File: src/rtl/hazard_ctrl.sv
// Hazard/forwarding controller for the 5-stage pipeline: operand forwarding, load-use stall,
// data-memory freeze and multi-cycle branch flush. Optional perf counters under HAZARD_PERF_EN.
module hazard_ctrl #(
  parameter int unsigned NUM_SRC     = 2,
  parameter int unsigned AW          = 5,
  parameter int unsigned FLUSH_EXTRA = 1,
  parameter int unsigned CNT_W       = 32
) (
  input  logic                    clk,
  input  logic                    rst_n,
  input  logic [NUM_SRC*AW-1:0]   ex_rs_addr,
  input  logic [NUM_SRC-1:0]      ex_rs_used,
  input  logic [AW-1:0]           mem_rd_addr,
  input  logic                    mem_reg_wr,
  input  logic                    mem_is_load,
  input  logic                    mem_req,
  input  logic                    mem_ready,
  input  logic [AW-1:0]           wb_rd_addr,
  input  logic                    wb_reg_wr,
  input  logic                    br_taken,
  output logic [2*NUM_SRC-1:0]    fwd_sel,
  output logic                    stall_if,
  output logic                    stall_dec,
  output logic                    stall_ex,
  output logic                    stall_mem,
  output logic                    bubble_mem,
  output logic                    bubble_wb,
  output logic                    if_flush,
  output logic                    dec_flush,
  output logic [CNT_W-1:0]        stall_cnt,
  output logic [CNT_W-1:0]        flush_cnt
);

  localparam int unsigned FCW = 4;

  typedef enum logic [0:0] {
    IDLE  = 1'b0,
    FLUSH = 1'b1
  } state_t;

  state_t             state, state_nxt;
  logic [FCW-1:0]     fcnt, fcnt_nxt;
  logic [2*NUM_SRC-1:0] fwd;
  logic               mem_hit;
  logic               freeze;
  logic               load_use;
  logic               br_acc;

  // Per-operand forward select; MEM result is newer than WB so it wins.
  always_comb begin
    logic [AW-1:0] src;
    fwd     = '0;
    mem_hit = 1'b0;
    src     = '0;
    for (int i = 0; i < int'(NUM_SRC); i++) begin
      src = ex_rs_addr[i*AW +: AW];
      if (ex_rs_used[i] && (src != '0)) begin
        if (mem_reg_wr && (src == mem_rd_addr)) begin
          fwd[2*i +: 2] = 2'b01;
          mem_hit       = 1'b1;
        end else if (wb_reg_wr && (src == wb_rd_addr)) begin
          fwd[2*i +: 2] = 2'b10;
        end
      end
    end
  end

  assign freeze   = mem_req & ~mem_ready;
  assign load_use = ~freeze & mem_is_load & mem_hit;
  assign br_acc   = br_taken & ~freeze & ~load_use;

  always_ff @(posedge clk or negedge rst_n) begin
    if (!rst_n) begin
      state <= IDLE;
      fcnt  <= '0;
    end else begin
      state <= state_nxt;
      fcnt  <= fcnt_nxt;
    end
  end

  // Outputs are forced to their reset values while rst_n is low.
  always_comb begin
    state_nxt  = state;
    fcnt_nxt   = fcnt;
    fwd_sel    = '0;
    stall_if   = 1'b0;
    stall_dec  = 1'b0;
    stall_ex   = 1'b0;
    stall_mem  = 1'b0;
    bubble_mem = 1'b0;
    bubble_wb  = 1'b0;
    if_flush   = 1'b0;
    dec_flush  = 1'b0;
    if (rst_n) begin
      fwd_sel = fwd;
      if (freeze) begin
        stall_if  = 1'b1;
        stall_dec = 1'b1;
        stall_ex  = 1'b1;
        stall_mem = 1'b1;
        bubble_wb = 1'b1;
      end else begin
        if (load_use) begin
          stall_if   = 1'b1;
          stall_dec  = 1'b1;
          stall_ex   = 1'b1;
          bubble_mem = 1'b1;
        end
        case (state)
          IDLE: begin
            if (br_acc) begin
              if_flush  = 1'b1;
              dec_flush = 1'b1;
              if (FLUSH_EXTRA != 0) begin
                fcnt_nxt  = FCW'(FLUSH_EXTRA);
                state_nxt = FLUSH;
              end
            end
          end
          FLUSH: begin
            if_flush = 1'b1;
            // A new redirect restarts the extra-flush window.
            if (br_acc) begin
              dec_flush = 1'b1;
              fcnt_nxt  = FCW'(FLUSH_EXTRA);
            end else begin
              fcnt_nxt = FCW'(fcnt - FCW'(1));
              if (fcnt == FCW'(1)) state_nxt = IDLE;
            end
          end
          default: state_nxt = IDLE;
        endcase
      end
    end
  end

`ifdef HAZARD_PERF_EN
  logic [CNT_W-1:0] stall_q;
  logic [CNT_W-1:0] flush_q;

  always_ff @(posedge clk or negedge rst_n) begin
    if (!rst_n) begin
      stall_q <= '0;
      flush_q <= '0;
    end else begin
      if (stall_if | stall_dec | stall_ex | stall_mem) stall_q <= stall_q + CNT_W'(1);
      if (br_acc) flush_q <= flush_q + CNT_W'(1);
    end
  end

  assign stall_cnt = stall_q;
  assign flush_cnt = flush_q;
`else
  assign stall_cnt = '0;
  assign flush_cnt = '0;
`endif

endmodule

File: config.mk
export PLATFORM = asap7
export DESIGN_NAME = hazard_ctrl
export DESIGN_NICKNAME = d
export VERILOG_FILES = /design/src/rtl/hazard_ctrl.sv
export SDC_FILE = /design/constraint.sdc
export NUM_CORES = 1
export LEC_CHECK = 0
export BUFFER_PORTS_ARGS = -buffer_cell BUFx2_ASAP7_75t_R
export CAP_MARGIN = 20
export CORE_MARGIN = 3
export CORE_UTILIZATION = 30
export CORNER = TC
export DETAILED_ROUTE_END_ITERATION = 12
export GPL_ROUTABILITY_DRIVEN = 0
export PLACE_DENSITY = 0.65
export RECOVER_POWER = 50
export SLEW_MARGIN = 40
export SYNTH_ARGS = -nofsm -noshare
export SYNTH_HDL_FRONTEND = slang
export SYNTH_SLANG_ARGS = --single-unit
File: constraint.sdc
# times in ps, capacitances in fF
create_clock -name clk -period 205 [get_ports clk]
set_clock_uncertainty 10 [all_clocks]
set_input_delay 10.25 -clock clk [delete_from_list [all_inputs] [get_ports clk]]
set_output_delay 10.25 -clock clk [all_outputs]
set_load 1 [all_outputs]
==> results of run 1 <==
## cell type report
type / count / area [sq um]
Clock buffer: 4 / 0.292
Fill cell: 295 / 28.5
Inverter: 10 / 0.437
Multi-Input combinational cell: 67 / 8.56
Sequential cell: 5 / 1.90
Tap cell: 52 / 1.52
Tie cell: 69 / 3.02
Timing Repair Buffer: 68 / 6.62
## worst max-delay path, cell delays in order
cell    delay [ps]
BUFx3           16
OR4x1           35
OA21x2          26
AND3x1          19
OA21x2          29
AND3x4          27
OR2x6           28
BUFx6f          17
## stage by stage
| step | instance area, sq um | setup WS, ps |
|---|---|---|
| after floorplan | 18.8 | -16.7 |
| after global placement | 20.1 | -38.7 |
| after detailed placement | 20.1 | -39.7 |
| after CTS | 21.9 | -26.4 |
| after global routing | 22.3 | -29.8 |
| final | 22.3 | -23.9 |
## flip-flops by register name, summed over array words and instances, names as in the netlist
signal / cells
fcnt: 4
state: 1
## kinds of logic after synthesis
family          after synthesis
compound gates               11
xor+xnor                     21
buf+inv                      78
flops                         5
other cells                   2
simple gates                 35
## cells in the mapped netlist
library cell | instances | area [sq um]
INVx1 | 10 | 0.437
AND3x1 | 7 | 0.612
OA21x2 | 4 | 0.408
AO21x1 | 1 | 0.0875
NOR2x2 | 1 | 0.146
OR2x6 | 1 | 0.175
AND4x1 | 7 | 0.714
AO21x2 | 3 | 0.306
TIELOx1 | 1 | 0.0437
DFFASRHQNx1 | 5 | 1.90
AND3x4 | 1 | 0.204
BUFx2 | 68 | 4.96
TIEHIx1 | 1 | 0.0437
OR4x1 | 2 | 0.204
OA221x2 | 3 | 0.700
NOR2x1 | 3 | 0.262
OR2x2 | 2 | 0.175
XNOR2x2 | 14 | 2.25
XNOR2x1 | 7 | 1.22
AND2x2 | 6 | 0.525
NAND2x1 | 4 | 0.350
AND3x2 | 1 | 0.102
## cells in the final DEF (no fill, tap or decap), drive strengths merged
master,Yosys,final
OA21,4,4
TIELO,1,64
OR2,3,3
AND4,7,7
AND2,6,6
AND3,9,9
XNOR2,21,21
TIEHI,1,5
NAND2,4,4
OA221,3,3
NOR2,4,4
DFFASRHQN,5,5
BUF,68,72
INV,10,10
AO21,4,4
OR4,2,2
## timing repair
item,4_1_cts,5_1_grt
setup endpoints to repair,10,7
setup buffers,3,2
resized for setup,40,11
hold buffers,3,0
pin swaps,12,14
hold endpoints to repair,5,0
## path summary, 6_finish.rpt
kind	start	endpoint	slack, ps	cells after the start
setup reg to reg	fcnt[0]	fcnt[3]	8	4
min in group clk	mem_is_load	state	30	5
hold reg to reg	state	state	62	2
max in group asynchronous	rst_n	fcnt[3]	155	4
setup / recovery	ex_rs_addr[4]	stall_ex	-24	8
hold / removal	rst_n	fcnt[0]	12	4
## per-layer routing
metal | up-vias | GRT usage, % | share of wire (%)
M6 | 0 | 0 | 0
M4 | 67 | 4.99 | 25
M2 | 554 | 3.37 | 17
M5 | 0 | 3.64 | 16
M3 | 131 | 7.17 | 42
M1 | 480 | - | -
M7 | - | 0 | 0
## report_power, final
part           internal, uW  total (uW)  switching (uW)  leakage (uW)
registers              45.4        55.6            10.2      0.000823
clock network          19.5        31.4            11.9      0.000273
logic                  94.4         160            65.9        0.0172
==> impl_metrics.ini, run 1 <==
[timing]
slew_viol_final = 0
setup_viol = 6
final-hold-violation-count = 0
fin_crit_sh_pct = 112
setup_slack_ps = -23.9
worst_pin_slew_ps = 42.7
rsz0062_at_grt = true
fmax_mhz = 4370
slew_headroom_pct = 86.6
period_minus_slack_ps = 229
setup_tns_ps = -97.5
fin_hold_ws_ps = 12.0

[run]
cap_violations = 0

[power]
cellPowerDensity_nw_per_um2 = 11100
p_leak_uw = 0.0183
total_power_uw = 247
vdd_drop_max_v = 0.00220

[yosys]
synth_comb_area_leader = buffers and inverters
syn_area_sq_um = 15.8
ys_types = 22
synth_compound_area_share_pct = 9.49
syn_avg_cell_area_sq_um = 0.104
synth-xor-area-share_pct = 21.9
ys_seq_area_share_pct = 12.0
synthCells = 152
yosys_warnings = 1
ys_ff_latch = 5
yosys.area_share.adder_pct = 0
synth-simple-area-share_pct = 21.9

[detailed_routing]
drc = 0
wl_m2_um = 94
wl_um = 567
wl_per_cell_um = 2.06
first_pass_iters = 2
vias = 1232
route.m4.wl_um = 143
antenna_left = 0
routed_via_density = 4.48
first_iter_violations = 10
m3_length_um = 237

[clocking]
clock-root-buffer = BUFx2
clock-sinks = 5
cts_tree = done
htree_num_levels = 1
numCtsBuffers = 3
clock_path_buffers = 2
clkTransAtPathRegs_ps = 12
clock_latency_ps = 36

[global_routing]
grt_usage_pct = 3.79
grt_pass1_vias = 1312
grt_pass1_wl_um = 780
overflow = 0
grt_max_degree = 8

[outcome]
outcome = complete, but fails checks
failed_checks = setup timing

[die]
rows = 26
io_pins = 106
die_y_um = 13.3
initial_core_util_pct = 31.1
die_w_um = 13.3
core_area_sq_um = 50.8
die_area_sq_um = 176

[placed_design]
hpwl_um = 541
dp_cells = 264
io_buffers = 41

[layout]
stdcell_count = 275
drive_above_1_share_pct = 48.9
n_antenna_cell = 0
syn2layout_area_growth_pct = 41.2
fin_util_pct = 44.0
finalNetCount = 254

[worst_hold_path]
hold_class = in -> async

[worst_setup_path]
critPathRequiredTime_ps = 185
worstSetupEndpointType = output pin
worstPathArrival_ps = 209
crit_path_start_kind = primary input
path_class = in -> out
path_max_fanout = 4
(Power assumes the default switching activity.)
==> run 2: changes to the inputs <==
Settings changed: PLACE_DENSITY 0.65 to 0.62, SETUP_SLACK_MARGIN set to 30.0, TNS_END_PERCENT set to 30.
Clock period 205 ps to 240 ps, I/O delays scaled along.
==> impl_metrics.ini, run 2 (same netlist as run 1, synthesis figures left out) <==
[global_routing]
grt_usage_pct = 3.68
grt_max_degree = 11
grt_pass1_wl_um = 748
overflow = 0
grt_pass1_vias = 1245

[timing]
worst_pin_slew_ps = 52.2
rsz0062_at_grt = true
fmax_mhz = 4300
slew_viol_final = 0
period_minus_slack_ps = 233
fin_hold_ws_ps = 9.41
setup_tns_ps = 0
fin_crit_sh_pct = 97.0
slew_headroom_pct = 83.7
setup_viol = 0
final-hold-violation-count = 0

[layout]
syn2layout_area_growth_pct = 34.8
drive_above_1_share_pct = 46.0
top_regs = fcnt x4, state x1
finalNetCount = 242
final_common_cell = TIELOx1
n_antenna_cell = 0
largest-register = fcnt
largest_reg_flops = 4
fillerInstances = 287
layout_common_cells = 64 x TIELOx1, 31 x BUFx2, 14 x XNOR2x2, 14 x BUFx3, 10 x INVx1
fin_util_pct = 42.0

[clocking]
clock_path_buffers = 2
clock_latency_ps = 36
clock-sinks = 5
cts_tree = done
clock-root-buffer = BUFx2
numCtsBuffers = 3
htree_num_levels = 1
clkTransAtPathRegs_ps = 12

[power]
cellPowerDensity_nw_per_um2 = 9160
p_leak_uw = 0.0168
vdd_drop_max_v = 0.00150

[die]
die_y_um = 13.3
io_pins = 106
rows = 26
die_area_sq_um = 176
core_area_sq_um = 50.8
initial_core_util_pct = 31.1
die_w_um = 13.3

[detailed_routing]
vias = 1170
wl_um = 558
wl_per_cell_um = 2.12
first_pass_iters = 4
drc = 0
routed_via_density = 4.45
antenna_left = 0
first_iter_violations = 7

[worst_setup_path]
crit_path_start_kind = primary input
path_max_fanout = 3
rrSetupSlack_ps = 34
worstSetupEndpointType = output pin
r2r_start = fcnt[0]
critPathRequiredTime_ps = 218
reg2reg_to = fcnt[3]
reg2reg_depth = 4
worstPathArrival_ps = 211
path_class = in -> out

[run]
cap_violations = 0

[placed_design]
hpwl_um = 528
io_buffers = 41

[outcome]
outcome = completed

[worst_hold_path]
hold_class = in -> async
run 2: changes by cell type in the layout (fill, tap and decap cells not counted):
cell and delta:
BUFx3 -15, BUFx2 +3, BUFx6f -2, BUFx12f +1, BUFx4f +1
run 2: critical path, stage by stage:
cell    delay (ps)
BUFx4f          16
OR4x1           37
OA21x2          26
AND3x1          18
OA21x2          29
AND3x4          26
OR2x6           28
BUFx6f          18
run 2: how the worst max path moves through the flow:
stage	start	end	cells past startpoint
floorplan	mem_rd_addr[3]	stall_ex	7
global placement	ex_rs_addr[4]	fcnt[3]	8
detailed placement	ex_rs_addr[4]	fcnt[1]	8
CTS	ex_rs_addr[3]	stall_dec	8
global route	ex_rs_addr[7]	stall_ex	8
finish	ex_rs_addr[0]	stall_ex	8
run 2: final cells by class:
class	instances	area [sq um]	share of cell area [%]
Sequential cell	5	1.90	8.89
Tie cell	69	3.02	14.1
Timing Repair Buffer	56	5.61	26.3
Clock buffer	4	0.292	1.37
Tap cell	52	1.52	7.11
Multi-Input combinational cell	67	8.56	40.1
Inverter	10	0.437	2.05
run 2: where the power goes:
group	switching (uW)	internal, uW
sequential	12.7	38.8
clock	9.70	16.6
combinational	49.6	68.0
run 2: stage by stage:
| stage | std cells | worst slack [ps] | power, uW | cell area [sq um] |
|---|---|---|---|---|
| final | 263 | 7.17 | 195 | 21.3 |
| after global routing | 263 | 1.93 | 205 | 21.3 |
| after detailed placement | 256 | -6.17 | 159 | 19.4 |
| after global placement | 256 | -5.66 | 158 | 19.4 |
| after CTS | 262 | 4.63 | 190 | 20.7 |
| after floorplan | 219 | 14.7 | 150 | 18.8 |
run 2: per-layer routing:
metal / vias to the layer above / GRT usage [%] / wire [um]
M7: - / 0 / 0
M6: 0 / 0 / 0
M4: 66 / 5.28 / 149
M1: 459 / - / -
M3: 126 / 6.79 / 238
M2: 519 / 3.25 / 86
M5: 0 / 3.39 / 84
run 2: timing repair:
action	in CTS	in global routing
hold buffers	2	0
hold endpoints to repair	5	0
setup buffers	0	1
resized for setup	30	15
pin swaps	13	12
endpoints found under the setup margin	6	6
==> run 3: changes to the inputs <==
Settings changed: ABC_AREA set to 1, CORE_MARGIN 3 to 1, PLACE_DENSITY 0.62 to 0.61, SETUP_SLACK_MARGIN 30.0 to unset.
==> impl_metrics.ini, run 3 <==
[layout]
n_antenna_cell = 0
finalNetCount = 246
largest_reg_flops = 4
seq_area_sq_um = 1.90
multi_input_area_sq_um = 9.72
final_common_cell = TIELOx1
top_regs = fcnt x4, state x1
fin_util_pct = 37.4
largest-register = fcnt
layout_common_cells = 64 x TIELOx1, 49 x BUFx2, 15 x XNOR2x2
fillerInstances = 325
syn2layout_area_growth_pct = 18.5
stdcell_count = 269
drive_above_1_share_pct = 40.5

[clocking]
clock-sinks = 5
htree_num_levels = 1
numCtsBuffers = 3
clock_path_buffers = 2
cts_resized = 0
cts_tree = done
clkTransAtPathRegs_ps = 13
clock-root-buffer = BUFx2
clock_latency_ps = 36
cts_setup_buffers = 0

[worst_hold_path]
hold_class = in -> async

[power]
vdd_drop_max_v = 0.00169
p_leak_uw = 0.0126
cellPowerDensity_nw_per_um2 = 9860

[detailed_routing]
wl_um = 353
drc = 0
first_pass_iters = 2
wl_per_cell_um = 1.31
first_iter_violations = 7
routed_via_density = 4.55
antenna_left = 0
vias = 1223

[die]
die_area_sq_um = 91.9
io_pins = 106
die_w_um = 9.59
die_y_um = 9.59
rows = 27
initial_core_util_pct = 31.5
core_area_sq_um = 54.7

[timing]
rsz0062_at_grt = false
fin_hold_ws_ps = -0.568
setup_viol = 0
final-hold-violation-count = 3
slew_viol_final = 0
period_minus_slack_ps = 228
setup_tns_ps = 0
slew_headroom_pct = 79.3
fin_crit_sh_pct = 95.0
fmax_mhz = 4390
worst_pin_slew_ps = 66.3

[global_routing]
grt_usage_pct = 4.56
grt_max_degree = 7
grt_pass1_wl_um = 536
overflow = 0
grt_pass1_vias = 1283

[yosys]
yosys_warnings = 1
synthTopCellsByArea = BUFx2 28%, XNOR2x2 14%, DFFASRHQNx1 11%, XOR2x2 7.4%, OAI21x1 6.1%
synthTopCellsByCount = 67 x BUFx2, 15 x XNOR2x2, 12 x INVx1
syn_area_sq_um = 17.3
async_flop_share_pct = 100
synth_area_leader_cell = BUFx2
synthCells = 166
ys.flop_type = DFFASRHQNx1
synth_top_cell_area_share_pct = 28.3
ys_seq_area_share_pct = 11.0
syn_avg_cell_area_sq_um = 0.104
synth_most_common_cell = BUFx2
ys_types = 24
ys_ff_latch = 5

[worst_setup_path]
rrSetupSlack_ps = 50
path_max_fanout = 4
worstPathArrival_ps = 206
path_class = in -> out
reg2reg_depth = 4
worstSetupEndpointType = output pin
critPathRequiredTime_ps = 218
crit_path_start_kind = primary input
r2r_start = fcnt[1]
reg2reg_to = fcnt[3]

[placed_design]
io_buffers = 41
hpwl_um = 342
dp_cells = 263

[run]
cap_violations = 0

[outcome]
outcome = complete, but fails checks
failed_checks = hold timing
[run 3: cell count changes in the layout (fill, tap and decap cells not counted), moves of 4 or more]
cell,previous run,this run
AND2x2,6,2
AND4x1,7,2
BUFx2,31,49
BUFx3,14,0
BUFx4f,4,0
BUFx6f,8,0
NAND2x1,4,10
NOR2x1,3,10
OA21x2,4,0
OAI21x1,0,9
XNOR2x1,7,0
XOR2x2,0,8
[run 3: critical path, cell delays in order]
cell and delay (ps):
BUFx2 21, XNOR2x2 37, NAND2x1 26, NOR3x2 26, NOR2x2 12, OAI21x1 13, BUFx2 26, NOR2x1 11
BUFx2 20
[run 3: what timing repair did]
item                                    CTS  global route
endpoints found under the setup margin    0             0
hold endpoints to repair                  5             0
hold buffers                              2             0
[run 3: worst max-delay path by stage]
| stage | depth (start not counted) | end | startpoint |
|---|---|---|---|
| 3_5_place_dp | 8 | if_flush | ex_rs_addr[1] |
| 6_report | 9 | dec_flush | ex_rs_addr[1] |
| 4_1_cts | 8 | if_flush | ex_rs_addr[1] |
| 2_1_floorplan | 8 | fcnt[3] | mem_rd_addr[0] |
| 3_3_place_gp | 8 | if_flush | ex_rs_addr[1] |
| 5_1_grt | 9 | dec_flush | ex_rs_addr[1] |
[run 3: layer usage]
layer  wire length (um)  global-route usage [%]  share of wire, %
M4                   67                    4.33                19
M3                  137                    7.65                39
M5                   51                    3.53                14
M6                    0                       0                 0
M7                    0                       0                 0
M2                   97                    7.43                27
[run 3: final cells by class]
type	count	share of cell area (%)
Tie cell	69	14.8
Inverter	14	3.28
Clock buffer	4	1.43
Timing Repair Buffer	45	16.0
Multi-Input combinational cell	78	47.5
Tap cell	54	7.70
Sequential cell	5	9.27
[run 3: cells by family after synthesis]
| family | share of synthesized area [%] |
|---|---|
| AOI/OAI and AO/OA | 9.29 |
| xor gates and xnor gates | 21.4 |
| buffers and inverters | 32.2 |
| DFF | 11.0 |
| other | 0.507 |
| and+or+nand+nor | 25.7 |
[run 3: through the flow]
step                power (uW)  setup slack [ps]  cell area, sq um
CTS                        202              12.4              20.5
global route               210              2.58              20.5
finish                     202              12.1              20.5
global placement           173              15.0              20.0
detailed placement         174              12.6              20.0
floorplan                  169              40.9              20.2
[run 3: report_power, final]
group / internal [uW] / switching, uW / total [uW]
Clock: 16.7 / 10.6 / 27.3
Combinational: 63.0 / 53.3 / 116
Sequential: 40.0 / 18.0 / 58.1
